==> config.mk <==
export PLATFORM = asap7
export DESIGN_NAME = pe_lane_array_flat
export DESIGN_NICKNAME = d
export VERILOG_FILES = /design/src/rtl/pe_lane_if.sv /design/src/rtl/pe_lane_array.sv /design/src/flat_wrapper.sv
export SDC_FILE = /design/constraint.sdc
export NUM_CORES = 1
export LEC_CHECK = 0
export BUFFER_PORTS_ARGS = -buffer_cell BUFx4_ASAP7_75t_R
export CAP_MARGIN = 20
export CORE_MARGIN = 2.5
export CORE_UTILIZATION = 40
export CORNER = TC
export DETAILED_ROUTE_END_ITERATION = 8
export GPL_TIMING_DRIVEN = 0
export PLACE_DENSITY_LB_ADDON = 0.1
export SLEW_MARGIN = 20
export SYNTH_ARGS = -nofsm -noshare
export SYNTH_HDL_FRONTEND = slang
export SYNTH_SLANG_ARGS = --single-unit
export TNS_END_PERCENT = 30
==> constraint.sdc <==
# times in ps, capacitances in fF
create_clock -name clk -period 950 [get_ports clk]
set_input_delay 237.5 -clock clk [delete_from_list [all_inputs] [get_ports clk]]
set_output_delay 237.5 -clock clk [all_outputs]
set_load 2 [all_outputs]
==> src/rtl/pe_lane_if.sv <==
// pe_lane_if: bundles the job-control, weight-beat and result handshakes of
// pe_lane_array.
//   start/len/bias : job start pulse, beat count and per-lane signed bias
//   abort          : synchronous job cancel
//   in_valid/in_ready/spike/weights : weight beat stream
//   out_valid/out_ready/out_sum/out_sat : per-lane result handshake
//   busy           : block is not idle
// master = job source / result consumer, slave = pe_lane_array.
interface pe_lane_if #(
  parameter int LANES = 8,
  parameter int BW_W  = 8,
  parameter int BW_PS = 16,
  parameter int LEN_W = 10
);
  logic                     start;
  logic [LEN_W-1:0]         len;
  logic [LANES*BW_W-1:0]    bias;
  logic                     abort;
  logic                     in_valid;
  logic                     in_ready;
  logic                     spike;
  logic [LANES*BW_W-1:0]    weights;
  logic                     out_valid;
  logic                     out_ready;
  logic [LANES*BW_PS-1:0]   out_sum;
  logic [LANES-1:0]         out_sat;
  logic                     busy;

  modport master (
    output start, len, bias, abort, in_valid, spike, weights, out_ready,
    input  in_ready, out_valid, out_sum, out_sat, busy
  );

  modport slave (
    input  start, len, bias, abort, in_valid, spike, weights, out_ready,
    output in_ready, out_valid, out_sum, out_sat, busy
  );
endinterface

==> src/rtl/pe_lane_array.sv <==
// pe_lane_array: LANES parallel saturating accumulators driven by a stream of
// binary-spike weight beats. A job loads the per-lane bias, accepts len beats
// (adding the beat's weights only when spike=1), then presents the per-lane
// sums and sticky saturation flags until the consumer accepts them.
// Ports:
//   clk  : clock, rising edge
//   rst  : synchronous active-high reset
//   bus  : pe_lane_if.slave (start/len/bias/abort, beat stream, result, busy)
module pe_lane_array #(
  parameter int LANES = 8,
  parameter int BW_W  = 8,
  parameter int BW_PS = 16,
  parameter int LEN_W = 10
) (
  input  logic      clk,
  input  logic      rst,
  pe_lane_if.slave  bus
);

  typedef enum logic [1:0] {
    S_IDLE = 2'd0,
    S_ACC  = 2'd1,
    S_OUT  = 2'd2
  } state_t;

  localparam logic [LEN_W-1:0] ONE_LEN = {{(LEN_W-1){1'b0}}, 1'b1};

  state_t                   state_q, state_d;
  logic [LANES*BW_PS-1:0]   acc_q, acc_d;
  logic [LANES-1:0]         sat_q, sat_d;
  logic [LEN_W-1:0]         cnt_q, cnt_d;
  logic [LEN_W-1:0]         len_q, len_d;
  logic                     beat_s;
  logic                     last_beat_s;
  logic [BW_PS:0]           lane_sum_s;
  logic                     in_ready_s;
  logic                     out_valid_s;
  logic                     busy_s;

  // Sign-extend a lane weight/bias to partial-sum width.
  function automatic logic [BW_PS-1:0] sext(input logic [BW_W-1:0] v);
    return {{(BW_PS-BW_W){v[BW_W-1]}}, v};
  endfunction

  // Saturating signed add. Bit BW_PS of the result flags a clamp; the lower
  // BW_PS bits hold the (possibly clamped) sum.
  function automatic logic [BW_PS:0] sat_add(input logic [BW_PS-1:0] a,
                                             input logic [BW_PS-1:0] b);
    logic [BW_PS:0] s;
    logic [BW_PS:0] r;
    s = {a[BW_PS-1], a} + {b[BW_PS-1], b};
    if (s[BW_PS] != s[BW_PS-1]) begin
      if (s[BW_PS]) begin
        r = {1'b1, 1'b1, {(BW_PS-1){1'b0}}};
      end else begin
        r = {1'b1, 1'b0, {(BW_PS-1){1'b1}}};
      end
    end else begin
      r = {1'b0, s[BW_PS-1:0]};
    end
    return r;
  endfunction

  // in_ready depends only on state, so a beat is accepted whenever ACC sees in_valid.
  assign beat_s      = (state_q == S_ACC) && bus.in_valid;
  assign last_beat_s = (cnt_q == (len_q - ONE_LEN));

  // State register plus datapath registers.
  always_ff @(posedge clk) begin
    if (rst) begin
      state_q <= S_IDLE;
      acc_q   <= '0;
      sat_q   <= '0;
      cnt_q   <= '0;
      len_q   <= '0;
    end else begin
      state_q <= state_d;
      acc_q   <= acc_d;
      sat_q   <= sat_d;
      cnt_q   <= cnt_d;
      len_q   <= len_d;
    end
  end

  // Next-state logic; abort overrides every other transition.
  always_comb begin
    state_d = state_q;
    if (bus.abort) begin
      state_d = S_IDLE;
    end else begin
      case (state_q)
        S_IDLE: begin
          if (bus.start) begin
            state_d = (bus.len != {LEN_W{1'b0}}) ? S_ACC : S_OUT;
          end else begin
            state_d = S_IDLE;
          end
        end
        S_ACC: begin
          if (beat_s && last_beat_s) begin
            state_d = S_OUT;
          end else begin
            state_d = S_ACC;
          end
        end
        S_OUT: begin
          // A start in the handshake cycle is dropped: IDLE only honours it next cycle.
          if (bus.out_ready) begin
            state_d = S_IDLE;
          end else begin
            state_d = S_OUT;
          end
        end
        default: state_d = S_IDLE;
      endcase
    end
  end

  // Accumulator, saturation, beat counter and length datapath.
  always_comb begin
    acc_d      = acc_q;
    sat_d      = sat_q;
    cnt_d      = cnt_q;
    len_d      = len_q;
    lane_sum_s = '0;
    if (bus.abort) begin
      acc_d = '0;
      sat_d = '0;
      cnt_d = '0;
    end else if ((state_q == S_IDLE) && bus.start) begin
      for (int i = 0; i < LANES; i++) begin
        acc_d[i*BW_PS +: BW_PS] = sext(bus.bias[i*BW_W +: BW_W]);
      end
      sat_d = '0;
      cnt_d = '0;
      len_d = bus.len;
    end else if (beat_s) begin
      cnt_d = cnt_q + ONE_LEN;
      if (bus.spike) begin
        for (int i = 0; i < LANES; i++) begin
          lane_sum_s = sat_add(acc_q[i*BW_PS +: BW_PS], sext(bus.weights[i*BW_W +: BW_W]));
          acc_d[i*BW_PS +: BW_PS] = lane_sum_s[BW_PS-1:0];
          sat_d[i] = sat_q[i] | lane_sum_s[BW_PS];
        end
      end else begin
        acc_d = acc_q;
      end
    end else begin
      acc_d = acc_q;
    end
  end

  // Handshake and status outputs decoded from the state register.
  always_comb begin
    in_ready_s  = 1'b0;
    out_valid_s = 1'b0;
    busy_s      = 1'b0;
    case (state_q)
      S_IDLE: begin
        in_ready_s  = 1'b0;
        out_valid_s = 1'b0;
        busy_s      = 1'b0;
      end
      S_ACC: begin
        in_ready_s  = 1'b1;
        out_valid_s = 1'b0;
        busy_s      = 1'b1;
      end
      S_OUT: begin
        in_ready_s  = 1'b0;
        out_valid_s = 1'b1;
        busy_s      = 1'b1;
      end
      default: begin
        in_ready_s  = 1'b0;
        out_valid_s = 1'b0;
        busy_s      = 1'b0;
      end
    endcase
  end

  assign bus.in_ready  = in_ready_s;
  assign bus.out_valid = out_valid_s;
  assign bus.busy      = busy_s;
  // Result registers are the accumulators themselves, so they hold through IDLE.
  assign bus.out_sum   = acc_q;
  assign bus.out_sat   = sat_q;

endmodule

==> src/flat_wrapper.sv <==
// flat-port wrapper written by rule: the top's interface ports become plain ports
module pe_lane_array_flat 
#(
  parameter int LANES = 8,
  parameter int BW_W  = 8,
  parameter int BW_PS = 16,
  parameter int LEN_W = 10
)
  (clk, rst, bus_start, bus_len, bus_bias, bus_abort, bus_in_valid, bus_spike, bus_weights, bus_out_ready, bus_in_ready, bus_out_valid, bus_out_sum, bus_out_sat, bus_busy);
  pe_lane_if #(.LANES(LANES), .BW_W(BW_W), .BW_PS(BW_PS), .LEN_W(LEN_W)) bus_i ();
  input  logic clk;
  input  logic rst;
  input wire logic [$bits(bus_i.start)-1:0] bus_start;
  input wire logic [$bits(bus_i.len)-1:0] bus_len;
  input wire logic [$bits(bus_i.bias)-1:0] bus_bias;
  input wire logic [$bits(bus_i.abort)-1:0] bus_abort;
  input wire logic [$bits(bus_i.in_valid)-1:0] bus_in_valid;
  input wire logic [$bits(bus_i.spike)-1:0] bus_spike;
  input wire logic [$bits(bus_i.weights)-1:0] bus_weights;
  input wire logic [$bits(bus_i.out_ready)-1:0] bus_out_ready;
  output wire logic [$bits(bus_i.in_ready)-1:0] bus_in_ready;
  output wire logic [$bits(bus_i.out_valid)-1:0] bus_out_valid;
  output wire logic [$bits(bus_i.out_sum)-1:0] bus_out_sum;
  output wire logic [$bits(bus_i.out_sat)-1:0] bus_out_sat;
  output wire logic [$bits(bus_i.busy)-1:0] bus_busy;
  assign bus_i.start = bus_start;
  assign bus_i.len = bus_len;
  assign bus_i.bias = bus_bias;
  assign bus_i.abort = bus_abort;
  assign bus_i.in_valid = bus_in_valid;
  assign bus_i.spike = bus_spike;
  assign bus_i.weights = bus_weights;
  assign bus_i.out_ready = bus_out_ready;
  assign bus_in_ready = bus_i.in_ready;
  assign bus_out_valid = bus_i.out_valid;
  assign bus_out_sum = bus_i.out_sum;
  assign bus_out_sat = bus_i.out_sat;
  assign bus_busy = bus_i.busy;
  pe_lane_array #(.LANES(LANES), .BW_W(BW_W), .BW_PS(BW_PS), .LEN_W(LEN_W)) u_core (.clk(clk), .rst(rst), .bus(bus_i));
endmodule
==> asap7_excerpts/config.mk <==
# Excerpt of asap7/config.mk
# The design's config.mk overrides what is set with ?=.
export DONT_USE_CELLS          = *x1p*_ASAP7* *xp*_ASAP7*
export DONT_USE_CELLS          += SDF* ICG*
export PLACE_DENSITY ?= 0.60
export MIN_ROUTING_LAYER       ?= M2
export MIN_CLK_ROUTING_LAYER   ?= M4
export MAX_ROUTING_LAYER       ?= M7
==> asap7_excerpts/tech.lef <==
# Excerpt of asap7/lef/asap7_tech_1x_201209.lef
LAYER M1
  TYPE ROUTING ;
  DIRECTION VERTICAL ;
  PITCH 0.036 ;
  WIDTH 0.018 ;
END M1
LAYER M2
  TYPE ROUTING ;
  DIRECTION HORIZONTAL ;
  WIDTH 0.018 ;
  PITCH 0.045 0.036 ;
END M2
LAYER M3
  TYPE ROUTING ;
  DIRECTION VERTICAL ;
  PITCH 0.036 ;
  WIDTH 0.018 ;
END M3
LAYER M4
  TYPE ROUTING ;
  DIRECTION HORIZONTAL ;
  PITCH 0.048 ;
  WIDTH 0.024 ;
END M4
LAYER M5
  TYPE ROUTING ;
  DIRECTION VERTICAL ;
  PITCH 0.048 ;
  WIDTH 0.024 ;
END M5
LAYER M6
  TYPE ROUTING ;
  DIRECTION HORIZONTAL ;
  PITCH 0.064 ;
  WIDTH 0.032 ;
END M6
LAYER M7
  TYPE ROUTING ;
  DIRECTION VERTICAL ;
  PITCH 0.064 ;
  WIDTH 0.032 ;
  TYPE ROUTING ;
  DIRECTION VERTICAL ;
END M7
# Excerpt of asap7/lef/asap7sc7p5t_28_R_1x_220121a.lef
SITE asap7sc7p5t
  CLASS CORE ;
  SIZE 0.054 BY 0.270 ;
END asap7sc7p5t
==> asap7_excerpts/setRC.tcl <==
# Excerpt of asap7/setRC.tcl
# Resistance in kohm and capacitance in fF, per um of wire. Final timing uses extracted values instead.
set_layer_rc -layer M2 -resistance 4.62311E-02 -capacitance 1.84542E-01
set_layer_rc -layer M3 -resistance 3.63251E-02 -capacitance 1.53955E-01
set_layer_rc -layer M4 -resistance 2.03083E-02 -capacitance 1.89434E-01
set_layer_rc -layer M5 -resistance 1.93005E-02 -capacitance 1.71593E-01
set_layer_rc -layer M6 -resistance 1.18619E-02 -capacitance 1.76146E-01
set_layer_rc -layer M7 -resistance 1.25311E-02 -capacitance 1.47030E-01
set_wire_rc -signal -resistance 3.23151E-02 -capacitance 1.73323E-01
set_wire_rc -clock -resistance 5.13971E-02 -capacitance 1.44549E-01
==> asap7_excerpts/cells.lib <==
/* Parts of the Liberty data used for synthesis and timing (excerpt, values as in the source).
   Cells: for some kinds of gate, the type with the most total area after synthesis of run 1. Some
   cells of the worst setup path after layout of run 1 are included. Some of that path's arcs have
   their delay table, with only the index points near the path's slews and loads. Where several
   tables fit an arc's edges, the slowest sets its delay; tables that set no delay on this path are
   left out. Units and nominal conditions, the same in each file, are given once. Everything else is
   left out. */
/* asap7/lib/NLDM/asap7sc7p5t_AO_RVT_TT_nldm_211120.lib.gz */
library (asap7sc7p5t_AO_RVT_TT_nldm_211120) {
  delay_model : table_lookup;
  capacitive_load_unit (1,ff);
  leakage_power_unit : "1pW";
  time_unit : "1ps";
  voltage_unit : "1V";
  nom_temperature : 25;
  nom_voltage : 0.7;
  operating_conditions (PVT_0P7V_25C) {
    process : 1;
    temperature : 25;
    voltage : 0.7;
  }
  lu_table_template (delay_template_7x7_x1) {
    variable_1 : input_net_transition;
    variable_2 : total_output_net_capacitance;
  }
  cell (AO21x1_ASAP7_75t_R) {
    area : 0.08748;
    pin (Y) {
      direction : output;
      function : "(A1 * A2) + (B)";
      timing () {
        related_pin : "A1";
        timing_sense : positive_unate;
        timing_type : combinational;
        cell_fall (delay_template_7x7_x1) {
          index_1 ("40, 80, 160, 320");
          index_2 ("0.72, 1.44");
          values ( \
            "29.9196, 33.0527", \
            "37.4254, 40.6912", \
            "47.9508, 51.4268", \
            "62.997, 66.9094" \
          );
        }
      }
    }
    pin (A1) {
      direction : input;
      capacitance : 0.556025;
    }
    pin (A2) {
      direction : input;
      capacitance : 0.57002;
    }
    pin (B) {
      direction : input;
      capacitance : 0.570737;
    }
  }
}
/* asap7/lib/NLDM/asap7sc7p5t_INVBUF_RVT_TT_nldm_220122.lib.gz */
library (asap7sc7p5t_INVBUF_RVT_TT_nldm_211120) {
  lu_table_template (delay_template_7x7_x1) {
    variable_1 : input_net_transition;
    variable_2 : total_output_net_capacitance;
  }
  cell (BUFx2_ASAP7_75t_R) {
    area : 0.0729;
    pin (Y) {
      direction : output;
      function : "A";
      timing () {
        related_pin : "A";
        timing_sense : positive_unate;
        timing_type : combinational;
        cell_fall (delay_template_7x7_x1) {
          index_1 ("5, 10, 20");
          index_2 ("5.76, 11.52");
          values ( \
            "26.7805, 36.4587", \
            "28.4881, 38.1668", \
            "32.0155, 41.7962" \
          );
        }
      }
    }
    pin (A) {
      direction : input;
      capacitance : 0.534279;
    }
  }
}
/* asap7/lib/NLDM/asap7sc7p5t_OA_RVT_TT_nldm_211120.lib.gz */
library (asap7sc7p5t_OA_RVT_TT_nldm_211120) {
  lu_table_template (delay_template_7x7_x1) {
    variable_1 : input_net_transition;
    variable_2 : total_output_net_capacitance;
  }
  cell (OA211x2_ASAP7_75t_R) {
    area : 0.11664;
    leakage_power () {
      value : 158.446;
    }
    pin (Y) {
      direction : output;
      function : "(A1 * B * C) + (A2 * B * C)";
      timing () {
        related_pin : "C";
        timing_sense : positive_unate;
        timing_type : combinational;
        when : "(A1 * A2 * B)";
        cell_fall (delay_template_7x7_x1) {
          index_1 ("5, 10, 20");
          index_2 ("1.44, 2.88");
          values ( \
            "37.0058, 41.0607", \
            "38.6479, 42.7264", \
            "42.104, 46.1781" \
          );
        }
      }
    }
    pin (A1) {
      direction : input;
      capacitance : 0.488092;
    }
    pin (A2) {
      direction : input;
      capacitance : 0.516908;
    }
    pin (B) {
      direction : input;
      capacitance : 0.393812;
    }
    pin (C) {
      direction : input;
      capacitance : 0.404454;
    }
  }
}
/* asap7/lib/NLDM/asap7sc7p5t_SEQ_RVT_TT_nldm_220123.lib */
library (asap7sc7p5t_SEQ_RVT_TT_nldm_220123) {
  cell (DFFHQNx1_ASAP7_75t_R) {
    area : 0.2916;
    leakage_power () {
      value : 229.737;
    }
    pin (QN) {
      direction : output;
      function : "IQN";
    }
    pin (CLK) {
      direction : input;
      capacitance : 0.474736;
    }
    pin (D) {
      direction : input;
      capacitance : 0.558822;
    }
    ff (IQN,IQNN) {
      clocked_on : "CLK";
      next_state : "!D";
    }
  }
}
/* asap7/lib/NLDM/asap7sc7p5t_SIMPLE_RVT_TT_nldm_211120.lib.gz */
library (asap7sc7p5t_SIMPLE_RVT_TT_nldm_211120) {
  lu_table_template (delay_template_7x7_x1) {
    variable_1 : input_net_transition;
    variable_2 : total_output_net_capacitance;
  }
  cell (AND2x2_ASAP7_75t_R) {
    area : 0.08748;
    pin (Y) {
      direction : output;
      function : "(A * B)";
      timing () {
        related_pin : "B";
        timing_sense : positive_unate;
        timing_type : combinational;
        cell_fall (delay_template_7x7_x1) {
          index_1 ("10, 20");
          index_2 ("2.88, 5.76, 11.52");
          values ( \
            "23.8095, 29.1045, 38.8141", \
            "27.4639, 32.7735, 42.4365" \
          );
        }
      }
    }
    pin (A) {
      direction : input;
      capacitance : 0.483326;
    }
    pin (B) {
      direction : input;
      capacitance : 0.526322;
    }
  }
  cell (FAx1_ASAP7_75t_R) {
    area : 0.20412;
    pin (CON) {
      direction : output;
      function : "(!A * !B) + (!A * !CI) + (!B * !CI)";
      timing () {
        related_pin : "CI";
        timing_sense : negative_unate;
        timing_type : combinational;
        when : "(!A * B)";
        cell_rise (delay_template_7x7_x1) {
          index_1 ("10, 20, 40");
          index_2 ("2.88, 5.76");
          values ( \
            "37.3081, 60.1437", \
            "40.3977, 63.193", \
            "47.0042, 69.6555" \
          );
        }
      }
    }
    pin (SN) {
      direction : output;
      function : "(A * B * !CI) + (A * !B * CI) + (!A * B * CI) + (!A * !B * !CI)";
    }
    pin (A) {
      direction : input;
      capacitance : 1.82696;
    }
    pin (B) {
      direction : input;
      capacitance : 1.99671;
    }
    pin (CI) {
      direction : input;
      capacitance : 1.49446;
    }
  }
  cell (MAJx2_ASAP7_75t_R) {
    area : 0.13122;
    pin (Y) {
      direction : output;
      function : "(A * B) + (A * C) + (B * C)";
      timing () {
        related_pin : "C";
        timing_sense : positive_unate;
        timing_type : combinational;
        when : "(!A * B)";
        cell_fall (delay_template_7x7_x1) {
          index_1 ("10, 20");
          index_2 ("1.44, 2.88, 5.76, 11.52");
          values ( \
            "28.7274, 32.2831, 38.1369, 48.3379", \
            "31.6061, 35.1627, 41.0159, 51.2183" \
          );
        }
      }
    }
    pin (A) {
      direction : input;
      capacitance : 0.597618;
    }
    pin (B) {
      direction : input;
      capacitance : 1.12771;
    }
    pin (C) {
      direction : input;
      capacitance : 0.95901;
    }
  }
  cell (OR5x1_ASAP7_75t_R) {
    area : 0.11664;
    pin (Y) {
      direction : output;
      function : "(A) + (B) + (C) + (D) + (E)";
      timing () {
        related_pin : "E";
        timing_sense : positive_unate;
        timing_type : combinational;
        cell_fall (delay_template_7x7_x1) {
          index_1 ("20, 40");
          index_2 ("0.72, 1.44");
          values ( \
            "48.4148, 52.9409", \
            "51.6454, 56.1852" \
          );
        }
      }
    }
    pin (A) {
      direction : input;
      capacitance : 0.516661;
    }
    pin (B) {
      direction : input;
      capacitance : 0.469667;
    }
    pin (C) {
      direction : input;
      capacitance : 0.468006;
    }
    pin (D) {
      direction : input;
      capacitance : 0.468636;
    }
    pin (E) {
      direction : input;
      capacitance : 0.505944;
    }
  }
  cell (XNOR2x2_ASAP7_75t_R) {
    area : 0.16038;
    leakage_power () {
      value : 236.537;
    }
    pin (Y) {
      direction : output;
      function : "(A * B) + (!A * !B)";
    }
    pin (A) {
      direction : input;
      capacitance : 0.972655;
    }
    pin (B) {
      direction : input;
      capacitance : 0.940348;
    }
  }
}
== Word level (Yosys, flattened, before mapping) ==
Index checks and enable logic that the tools add are counted.

* Add/subtract/negate cells: 10
* Multiply operators: 0
* Divide/modulo/power cells: 0
* Order comparisons: 0
* Eq/ne operators: 11
* Shift operators: 0
* Mux-type cells: 59
* Bitwise operators: 9
* Reductions and logical operators: 13

{| class="wikitable"
|+ Operator list
! cell !! count
|-
| $mux 17 || 40
|-
| $mux 128 || 3
|-
| $add 16x8->17 || 8
|-
| $mux 16 || 8
|-
| $add 10x1->10 const B || 1
|-
| $eq 10x10->1 || 1
|-
| $reduce_bool 10->1 || 1
|-
| $sub 10x1->10 const B || 1
|-
| $mux 2 || 4
|-
| $ne 1x1->1 || 8
|-
| $or 1x1->1 || 8
|-
| $pmux 2 s3 || 1
|-
| $reduce_and 2->1 || 3
|-
| $reduce_bool 2->1 || 2
|-
| $reduce_or 2->1 || 2
|-
| $logic_and 1x1->1 || 3
|-
| $mux 1 || 3
|-
| $reduce_or 3->1 || 1
|-
| $eq 2x1->1 const B || 1
|-
| $eq 2x2->1 const B || 1
|-
| $logic_not 2->1 || 1
|-
| $not 1->1 || 1
|}

* Bits in registers: 158
* Bits in latches: 0
* RAM bits: 0
* ROM bits: 0
* Bits of input ports: 145
* Output and inout port bits: 139
* Word-level logic and storage cells: 107
* Memories kept: 0

== Depth between registers and ports, before layout ==
Gate-level depths: netlist of run 1.

* Depth in word-level cells: 10
* Depth in mapped cells: 19
* Mapped depth without buffers: 18

== Least setup slack after synthesis of run 1 ==
No wires, ideal clock.

* Kind: input to register
* Start point: input port bus_weights[57]
* End point: register u_core.acc_q[125] (netlist: u_core.bus.out_sum[125])
* Library setup time: 6.8 ps
* Data arrival time: 773.2 ps
* Required time: 943.2 ps
* Path slack: 170.0 ps
* Stages: 17
* Path buffers: 1
* Path through: AO22x1 OAI21x1 MAJx2 MAJx2 OA21x2 AO21x1 AND3x1 OR5x1 OA211x2 FAx1 AO21x1 AND2x2 AO21x1 BUFx2 OR3x1 AO21x1 OA211x2

* Longest elaborated chain between the ends: 10
* Elaborated cells on any way between the ends: 11
* Those cells by class: add/sub (1); eq/ne (1); mux (9)

{| class="wikitable"
|+ RTL lines
! element !! RTL line !! RTL
|-
| start, declared || flat_wrapper.sv:19 || <nowiki>input wire logic [$bits(bus_i.weights)-1:0] bus_weights;</nowiki>
|-
| $add 16x8->17 (*) || pe_lane_array.sv:51 || <nowiki>s = {a[BW_PS-1], a} + {b[BW_PS-1], b};</nowiki>
|-
| $mux 16 / $ne 1x1->1 (equally long branches) || pe_lane_array.sv:53, pe_lane_array.sv:52 ||
|-
| $mux 17 (*) || pe_lane_array.sv:52 || <nowiki>if (s[BW_PS] != s[BW_PS-1]) begin</nowiki>
|-
| $mux 17 (*) || pe_lane_array.sv:139 || <nowiki>if (bus.spike) begin</nowiki>
|-
| $mux 17 (*) || pe_lane_array.sv:137 || <nowiki>end else if (beat_s) begin</nowiki>
|-
| $mux 17 (*) || pe_lane_array.sv:130 || <nowiki>end else if ((state_q == S_IDLE) && bus.start) begin</nowiki>
|-
| $mux 17 (*) || pe_lane_array.sv:126 || <nowiki>if (bus.abort) begin</nowiki>
|-
| $mux 128 (*) || pe_lane_array.sv:139 ||
|-
| $mux 128 (*) || pe_lane_array.sv:137 ||
|-
| $mux 128 (*) || pe_lane_array.sv:130 ||
|-
| end signal, assigned || pe_lane_array.sv:72 || <nowiki>acc_q <= '0;</nowiki>
|-
| end signal, assigned || pe_lane_array.sv:78 || <nowiki>acc_q <= acc_d;</nowiki>
|-
| end, declared || pe_lane_array.sv:29 || <nowiki>logic [LANES*BW_PS-1:0] acc_q, acc_d;</nowiki>
|}

Every way passes the cells marked *; elsewhere a longest branch is shown, timed or not. The select of a mux whose other input is x is not followed.
A chain may end at the register's enable or synchronous reset.

== Worst setup path in the final report of run 1 ==
Ends and elaborated chain as after synthesis.

== The excerpt's cells in the synthesized netlist of run 1 ==
{| class="wikitable"
|+ Instances and area
! cell type !! count !! total area (sq um)
|-
| DFFHQNx1 || 158 || 46.073
|-
| XNOR2x2 || 141 || 22.614
|-
| OA211x2 || 135 || 15.746
|-
| AO21x1 || 136 || 11.897
|-
| MAJx2 || 50 || 6.561
|-
| BUFx2 || 81 || 5.905
|-
| AND2x2 || 63 || 5.511
|-
| FAx1 || 16 || 3.266
|-
| OR5x1 || 11 || 1.283
|-
| other types (36) || 840 || 80.015
|-
| all cells || 1631 || 198.871
|}

== Cell delays on the worst setup path of the routed design of run 1 ==
Loads are pin plus wire capacitance. Wire resistance can move a delay away from a plain table lookup.

* Kind: input to register
* Arrival at the input port: 237.5 ps

{| class="wikitable"
|+ Arc by arc
! cell type !! arc !! edge in and out !! wire delay to the input (ps) !! input slew (ps) !! fanout !! output load (fF) !! cell delay (ps) !! output arrival (ps)
|-
| BUFx4 || A->Y || rise->rise || 0.1 || 0.3 || 3 || 3.93 || 23.2 || 260.8
|-
| AO22x1 || A2->Y || rise->rise || 0.8 || 16.5 || 1 || 1.33 || 28.1 || 289.8
|-
| OAI21x1 || B->Y || rise->fall || 0.1 || 17.9 || 1 || 1.43 || 14.3 || 304.1
|-
| MAJx2 || C->Y || fall->fall || 0.2 || 16.1 || 2 || 2.19 || 32.2 || 336.6
|-
| MAJx2 || C->Y || fall->fall || 0.2 || 15.4 || 4 || 3.98 || 35.8 || 372.6
|-
| OA21x2 || A1->Y || fall->fall || 0.5 || 22.0 || 3 || 2.82 || 31.3 || 404.4
|-
| AO21x1 || B->Y || fall->fall || 0.3 || 16.3 || 1 || 0.65 || 23.4 || 428.1
|-
| AND3x1 || C->Y || fall->fall || 0.0 || 10.5 || 3 || 2.48 || 23.3 || 451.4
|-
| OR5x1 || E->Y || fall->fall || 0.3 || 20.6 || 1 || 0.43 || 46.7 || 498.3
|-
| OA211x2 || B->Y || fall->fall || 0.0 || 14.1 || 1 || 1.88 || 39.3 || 537.7
|-
| FAx1 || CI->CON || fall->rise || 0.2 || 17.1 || 5 || 4.27 || 50.4 || 588.3
|-
| FAx1 || CON->SN || rise->fall || 0.0 || 93.3 || 4 || 3.04 || 44.1 || 632.4
|-
| AO21x1 || A1->Y || fall->fall || 0.5 || 92.4 || 1 || 0.55 || 38.3 || 671.2
|-
| AND2x2 || B->Y || fall->fall || 0.0 || 10.8 || 8 || 7.03 || 30.1 || 701.3
|-
| AO21x1 || B->Y || fall->fall || 0.4 || 31.5 || 1 || 0.57 || 26.5 || 728.2
|-
| BUFx2 || A->Y || fall->fall || 0.0 || 9.5 || 10 || 8.07 || 30.8 || 759.1
|-
| OR3x1 || A->Y || fall->fall || 2.0 || 34.8 || 1 || 0.74 || 33.8 || 794.9
|-
| AO21x1 || A2->Y || fall->fall || 0.1 || 12.4 || 1 || 0.44 || 19.9 || 814.8
|-
| OA211x2 || C->Y || fall->fall || 0.0 || 8.9 || 1 || 0.63 || 36.0 || 850.8
|}

* Data arrival time: 850.9 ps
* Required time: 1019.2 ps
* Path slack: 168.3 ps

==> reports/results.ini, run 1 <==
[place]
port_buffers=282
dpl.hpwl_um=4850
gp_congestion=0.569
placed_cell_area_um2=232

[sta]
tightest_slew_ps=109
fmax_mhz=1280
hold_slack_ps=66.7
slew_viol_final=0
maxSlewHeadroom=0.658
hold_viol=0
post-route-period-util=0.823
setup_violations=0
skew_ps=7.48
period_needed_ps=782
fin_setup_tns_ps=0
grt_setup_unrepaired=no

[setup_path]
critical_path.startpoint=bus_weights[57]
cpLargestDelayFamily=compound AO/OA/AOI/OAI gates
cpMostUsedCell=AO21x1
arrival_ps=851
critPathKind=input port to flip-flop
path_cells=BUFx4 -> AO22x1 -> OAI21x1 -> MAJx2 -> MAJx2 -> OA21x2 -> AO21x1 -> AND3x1 -> OR5x1 -> OA211x2 -> FAx1 -> AO21x1 -> AND2x2 -> AO21x1 -> BUFx2 -> OR3x1 -> AO21x1 -> OA211x2
slowest_delay_ps=94
path_max_fanout=10
cp_slowest_cell=FAx1
cp-start-kind=input port
worstPathRequired_ps=1019
critical_path_buf_inv_count=2
r2r-start=u_core.bus.out_sum[112]
critPathCaptureType=flip-flop

[clock_network]
postCtsSetupBuffers=0
clk_path_buf_depth=2
insertion_delay_ps=83
ctsResizeCount=0
cts_buffers=17
ctsRootBufferMaster=BUFx8
cts_tree=done
cts.hold.buffers_added=0
htree_levels=4
cts.sinks=158
clk_pin_slew_ps=13

[global_route]
grt_pass1_vias=15300
grt_max_degree=17
track_usage=0.0981
grt_pass1_wl_um=8960
overflow=0

[power]
peakVddDrop_v=0.00109
internal_power_uw=502
p_leak_nw=225
p_sw_frac=0.301
clkPwrFrac=0.345
power_density_nw_per_um2=2990
p_comb_frac=0.345
power_frac_seq=0.309
p_sw_uw=216
p_total_uw=718

[floorplanning]
die_w_um=27.3
ios=284
core-area_um2=487
chipHeight_um=27.3
initial_core_util=0.409
dieArea_um2=745
row_count=81

[routing]
drtPass1Iterations=4
wl_per_cell_um=2.94
drc=0
dr.first_iter.drc_count=415
wl_m3_um=2820
postRouteAntennaNets=0
m2_length_um=2310
drt-total-wl_um=6190
num_vias=16800
viasPerCell=7.97
wl_m4_um=658

[logic_synthesis]
ys.flop_type=DFFHQNx1
ys_seq_area_frac=0.232
synth_seq_cells=158
synth_cells=1631
yosysUniqueCellTypes=45
synth_fp_nets=1792
syn-cell-area_um2=199
ys_warn_count=1
ys_async_sr_fraction=0
avgSynthCellArea_um2=0.122

[outcome]
status=complete, no violations

[finish]
area_delta_synth_final_pct=20.6
n_antenna_cell=0
fin_util=0.493
drive_above_1_share=0.503
seq_area_um2=46.1
post-route-cell-area_um2=240
fillers=2668
layout.nets=2093
multi_input_area_um2=136

[run]
maxCapViolCount=0

[hold_path]
holdCritStartpoint=u_core.bus.out_sat[7]
hp-class=flip-flop to flip-flop

==> sequential cells by signal (all words and copies together) (netlist names) <==
register and flops:
u_core.len_q 10, u_core.state_q 2, u_core.bus.out_sat 8, u_core.bus.out_sum 128
u_core.cnt_q 10
==> Yosys cell counts, types with 26 or more instances <==
cell	count	area share
AND2x2	63	0.028
OR2x2	31	0.014
INVx1	204	0.045
BUFx2	81	0.030
OAI21x1	26	0.015
OA21x2	73	0.037
MAJx2	50	0.033
XOR2x2	50	0.040
OR3x1	39	0.017
OA211x2	135	0.079
OR4x1	29	0.015
AND3x1	58	0.026
NOR2x1	44	0.019
DFFHQNx1	158	0.23
NAND2x1	70	0.031
AO221x1	74	0.054
XNOR2x2	141	0.11
AO21x1	136	0.060
==> worst paths after layout <==
check,to,slack (ps),cells after the start
max,u_core.bus.out_sum[125],168,18
min,u_core.bus.out_sat[7],67,2
max reg2reg,u_core.bus.out_sum[125],277,18
min reg2reg,u_core.bus.out_sat[7],67,2
==> worst reg2reg max path: stages, from the launching register on <==
cell and delay (ps):
DFFHQNx1 58, INVx2 17, AO22x1 28, OAI21x1 14, MAJx2 32, MAJx2 36, OA21x2 32, AO21x1 24
AND3x1 23, OR5x1 47, OA211x2 39, FAx1 95, AO21x1 39, AND2x2 30, AO21x1 27, BUFx2 31
OR3x1 36, AO21x1 20, OA211x2 36
==> cell families after synthesis <==
logic type	after synthesis	share of synthesized area
flops	158	0.232
xor+xnor	200	0.162
buf+inv	310	0.0826
compound gates	511	0.295
simple gates	386	0.179
fa+ha+maj	66	0.0494
==> metal layers <==
metal,part of all wire,global-route usage
M7,0,0
M2,0.37,0.209
M5,0.066,0.0421
M6,0,0
M4,0.11,0.0425
M3,0.45,0.188
==> power by group through the flow <==
stage / registers, mW / clock network, mW / logic (mW)
floorplan: 0.226 / 0 / 0.188
global placement: 0.227 / 0 / 0.247
detailed placement: 0.227 / 0 / 0.248
CTS: 0.222 / 0.252 / 0.249
global route: 0.223 / 0.258 / 0.259
finish: 0.222 / 0.248 / 0.248
==> through the flow <==
step | worst slack (ps) | cells
finish | 168 | 2107
global route | 159 | 2107
CTS | 176 | 2107
detailed placement | 97.1 | 2075
global placement | 100 | 2075
floorplan | 170 | 1631
==> layout by cell type, fill, tap and decap left out, types with 63 or more instances in the layout <==
cell and instances:
BUFx4 282, INVx1 204, DFFHQNx1 158, XNOR2x2 141, AO21x1 136, OA211x2 135
BUFx2 82, AO221x1 74, OA21x2 73, NAND2x1 70, AND2x2 63
==> cell type report <==
type | count | area share
Sequential cell | 158 | 0.192
Timing Repair Buffer | 282 | 0.120
Clock inverter | 6 | 0.00195
Clock buffer | 26 | 0.0291
Buffer | 83 | 0.0254
Tap cell | 162 | 0.0197
Inverter | 227 | 0.0432
Multi-Input combinational cell | 1163 | 0.569
Power figures use the tool's default switching activity.
==> inputs of run 2 (changes only) <==
- clock period: 950 -> 681 ps (I/O delays scaled with it)
==> reports/results.ini, run 2 (synthesized netlist as in run 1, its figures left out) <==
[finish]
layout.nets=2097
largest_reg_flops=128
layout.cells.non_filler=2109
mostFrequentLayoutCells=BUFx4, INVx1, DFFHQNx1
fin_util=0.495
drive_above_1_share=0.507
n_antenna_cell=0
area_delta_synth_final_pct=21.0
post-route-cell-area_um2=241
final_common_cell=BUFx4

[sta]
period_needed_ps=671
slew_viol_final=0
tightest_slew_ps=103
hold_viol=0
hold_slack_ps=67.1
fmax_mhz=1490
skew_ps=14.7
fin_setup_tns_ps=0
setup_violations=0
post-route-period-util=0.986
maxSlewHeadroom=0.677

[clock_network]
cts_tree=done
cts.sinks=158
clk_path_buf_depth=2
ctsRootBufferMaster=BUFx8
htree_levels=4
clk_pin_slew_ps=13
insertion_delay_ps=88
cts.hold.buffers_added=0
cts_buffers=17

[setup_path]
path_max_fanout=10
arrival_ps=733
critPathCaptureType=flip-flop
cp-start-kind=input port
worstPathRequired_ps=742
critPathKind=input port to flip-flop

[place]
dpl.hpwl_um=4840
gp_congestion=0.558
placed_cells=2075
placed_cell_area_um2=233
port_buffers=282

[global_route]
grt_max_degree=17
grt_pass1_vias=15400
track_usage=0.0976
grt_pass1_wl_um=8940
overflow=0

[power]
peakVddDrop_v=0.00187
power_density_nw_per_um2=4220
p_leak_nw=226

[routing]
drt-total-wl_um=6170
wl_per_cell_um=2.92
m2_length_um=2300
drc=0
postRouteAntennaNets=0
num_vias=16800
dr.first_iter.drc_count=474
viasPerCell=7.95
wl_m3_um=2810
drtPass1Iterations=4
wl_m4_um=674

[run]
maxCapViolCount=0

[floorplanning]
ios=284
core-area_um2=487
row_count=81
chipHeight_um=27.3
dieArea_um2=745
die_w_um=27.3
initial_core_util=0.409

[outcome]
status=complete, no violations

[hold_path]
hp-class=flip-flop to flip-flop

==> run 2: changes by cell type in the layout (fill, tap and decap cells not counted), moves of 2 or more <==
cell,previous run,this run
AO21x1,136,133
BUFx10,4,1
INVx2,18,20
INVx3,9,5
BUFx3,2,7
AO21x2,0,3
AND2x2,63,60
AND2x4,1,4
INVx1,204,202
BUFx24,1,3
==> run 2: final timing paths <==
| kind | from | to | slack, ps | cells past startpoint |
|---|---|---|---|---|
| min | u_core.bus.out_sat[6] | u_core.bus.out_sat[6] | 67 | 2 |
| max | bus_weights[41] | u_core.bus.out_sum[93] | 10 | 18 |
| max reg2reg | u_core.bus.out_sum[36] | u_core.bus.out_sum[43] | 47 | 16 |
| min reg2reg | u_core.bus.out_sat[6] | u_core.bus.out_sat[6] | 67 | 2 |
==> run 2: area by class of cell <==
type,instances,area (µm²)
Timing Repair Buffer,287,29.2
Clock inverter,1,0.0729
Clock buffer,29,7.58
Tap cell,162,4.72
Inverter,227,10.4
Multi-Input combinational cell,1163,137
Buffer,82,6.08
Sequential cell,158,46.1
Fill cell,2628,246
==> run 2: metrics by stage <==
stage	power, mW	setup slack, ps
after CTS	1.02	0.553
after global placement	0.663	-81.5
after global routing	1.05	-1.66
final	1.02	9.60
after detailed placement	0.663	-84.0
after floorplan	0.578	-17.6
==> run 2: what timing repair did <==
action                     in CTS  in global routing
resized for setup               0                  5
pin swaps                       0                  5
setup endpoints to repair       1                 11
hold endpoints to repair        0                  0
setup buffers                   1                  4
==> run 2: report_power, final <==
group	total [mW]	leakage, nW	internal [mW]	switching (mW)
Clock	0.357	11.8	0.233	0.124
Combinational	0.349	179	0.190	0.159
Sequential	0.310	35.1	0.295	0.0149
==> run 2: layer usage <==
metal,up-vias,GRT usage
M1,6349,-
M2,9250,0.206
M3,935,0.186
M4,236,0.0449
M5,2,0.0417
M6,0,0
M7,-,0
==> run 2: worst max-delay path: stages <==
cell and delay [ps]:
BUFx4 23, AO22x2 26, OAI21x1 12, MAJx2 33, MAJx2 32, OA211x2 34, BUFx6f 21, AO32x1 30
AO21x1 32, OR3x1 32, OA211x2 39, FAx1 85, XOR2x2 54, AND2x4 28, INVx2 13, OR3x1 30
NOR2x1 12, AO211x2 24
==> inputs of run 3 (changes only) <==
- BUFFER_PORTS_ARGS: -buffer_cell BUFx4_ASAP7_75t_R -> -buffer_cell BUFx2_ASAP7_75t_R
==> reports/results.ini, run 3 (synthesized netlist as in run 1, its figures left out) <==
[outcome]
status=complete, no violations

[place]
placed_cells=2075
port_buffers=282
placed_cell_area_um2=224
dpl.hpwl_um=4840
pre_cts_ws_ps=-86.7
gp_congestion=0.564

[setup_path]
critPathCaptureType=flip-flop
arrival_ps=745
path_max_fanout=8
critPathKind=input port to flip-flop
worstPathRequired_ps=751
cp-start-kind=input port

[power]
peakVddDrop_v=0.00159
power_density_nw_per_um2=4320
p_leak_nw=208

[clock_network]
cts_buffers=17
cts.sinks=158
clk_pin_slew_ps=13
cts_tree=done
clk_path_buf_depth=2
htree_levels=4
insertion_delay_ps=84
ctsRootBufferMaster=BUFx8
cts.hold.buffers_added=0

[global_route]
grt_max_degree=17
grt_pass1_wl_um=8970
grt_pass1_vias=15300
track_usage=0.0979
overflow=0

[routing]
m2_length_um=2360
drc=0
wl_per_cell_um=2.93
drtPass1Iterations=4
drt-total-wl_um=6200
num_vias=16900
postRouteAntennaNets=0
wl_m3_um=2770
viasPerCell=8.00
wl_m4_um=691
dr.first_iter.drc_count=512

[finish]
multi_input_area_um2=137
final_common_cell=BUFx2
area_delta_synth_final_pct=17.0
largest_reg_flops=128
fillers=2677
layout.cells.non_filler=2113
mostFrequentLayoutCells=BUFx2, INVx1, DFFHQNx1
post-route-cell-area_um2=233
seq_area_um2=46.1
n_antenna_cell=0
drive_above_1_share=0.507
layout.nets=2099

[floorplanning]
core-area_um2=487
ios=284
dieArea_um2=745
die_w_um=27.3
row_count=81
initial_core_util=0.409
chipHeight_um=27.3

[run]
maxCapViolCount=0

[sta]
period_needed_ps=675
skew_ps=6.91
grt_setup_unrepaired=yes
slew_viol_final=0
tightest_slew_ps=96.8
maxSlewHeadroom=0.698
post-route-period-util=0.992
fmax_mhz=1480
setup_violations=0
setup_ws_ps=5.60
hold_viol=0

[hold_path]
hp-class=flip-flop to flip-flop

-- run 3: changes by cell type in the layout (fill, tap and decap cells not counted) --
cell,previous run,this run
AND2x4,4,3
BUFx4f,4,2
BUFx10,1,4
BUFx24,3,2
BUFx4,282,0
BUFx3,7,8
AND2x2,60,61
INVx1,202,203
BUFx2,83,364
INVx3,5,8
INVx5,0,1
INVx2,20,19
-- run 3: area by class of cell --
type                            instances  area share
Sequential cell                       158       0.198
Timing Repair Buffer                  288      0.0906
Multi-Input combinational cell       1163       0.587
Buffer                                 83      0.0264
Inverter                              227      0.0445
Tap cell                              162      0.0203
Clock buffer                           27      0.0317
Clock inverter                          5     0.00169
-- run 3: report_power, final --
part           internal (mW)  switching [mW]  total [mW]
Clock                  0.231           0.130       0.361
Combinational          0.175           0.159       0.334
Sequential             0.295          0.0149       0.310
-- run 3: critical path, cell delays in order --
cell,delay (ps)
BUFx2,20
AO22x2,27
OAI21x1,12
MAJx2,32
MAJx2,31
OA211x2,34
BUFx6f,21
AO32x1,30
AO21x2,31
OR3x1,30
OA211x2,38
FAx1,81
AO21x1,34
AND2x2,30
AO21x1,26
BUFx2,30
AO21x1,27
OA211x2,34
-- run 3: stage by stage --
| stage | util | setup TNS [ps] | power (mW) | hold slack (ps) |
|---|---|---|---|---|
| 6_report | 0.478 | 0 | 1.00 | 66.6 |
| 5_1_grt | 0.478 | -15.5 | 1.03 | 68.6 |
| 4_1_cts | 0.477 | 0 | 1.01 | 67.1 |
| 3_5_place_dp | 0.461 | -3360 | 0.648 | 66.8 |
| 3_3_place_gp | 0.461 | -3176 | 0.647 | 66.4 |
| 2_1_floorplan | - | -91.7 | 0.578 | 64.8 |
-- run 3: per-layer routing --
layer,share of wire,track usage
M3,0.45,0.184
M2,0.38,0.210
M5,0.061,0.0392
M6,0,0
M7,0,0
M4,0.11,0.0475
-- run 3: timing repair --
item / in CTS / in global routing
setup buffers: 1 / 5
gates resized for setup: 0 / 3
setup endpoints to repair: 1 / 13
pin swaps: 0 / 5
-- run 3: final timing paths --
| kind | from | endpoint | slack (ps) | cells past startpoint |
|---|---|---|---|---|
| max | bus_weights[41] | u_core.bus.out_sum[87] | 6 | 18 |
| min | u_core.bus.out_sat[7] | u_core.bus.out_sat[7] | 67 | 2 |
| max reg2reg | u_core.bus.out_sum[80] | u_core.bus.out_sum[87] | 43 | 18 |
| min reg2reg | u_core.bus.out_sat[7] | u_core.bus.out_sat[7] | 67 | 2 |
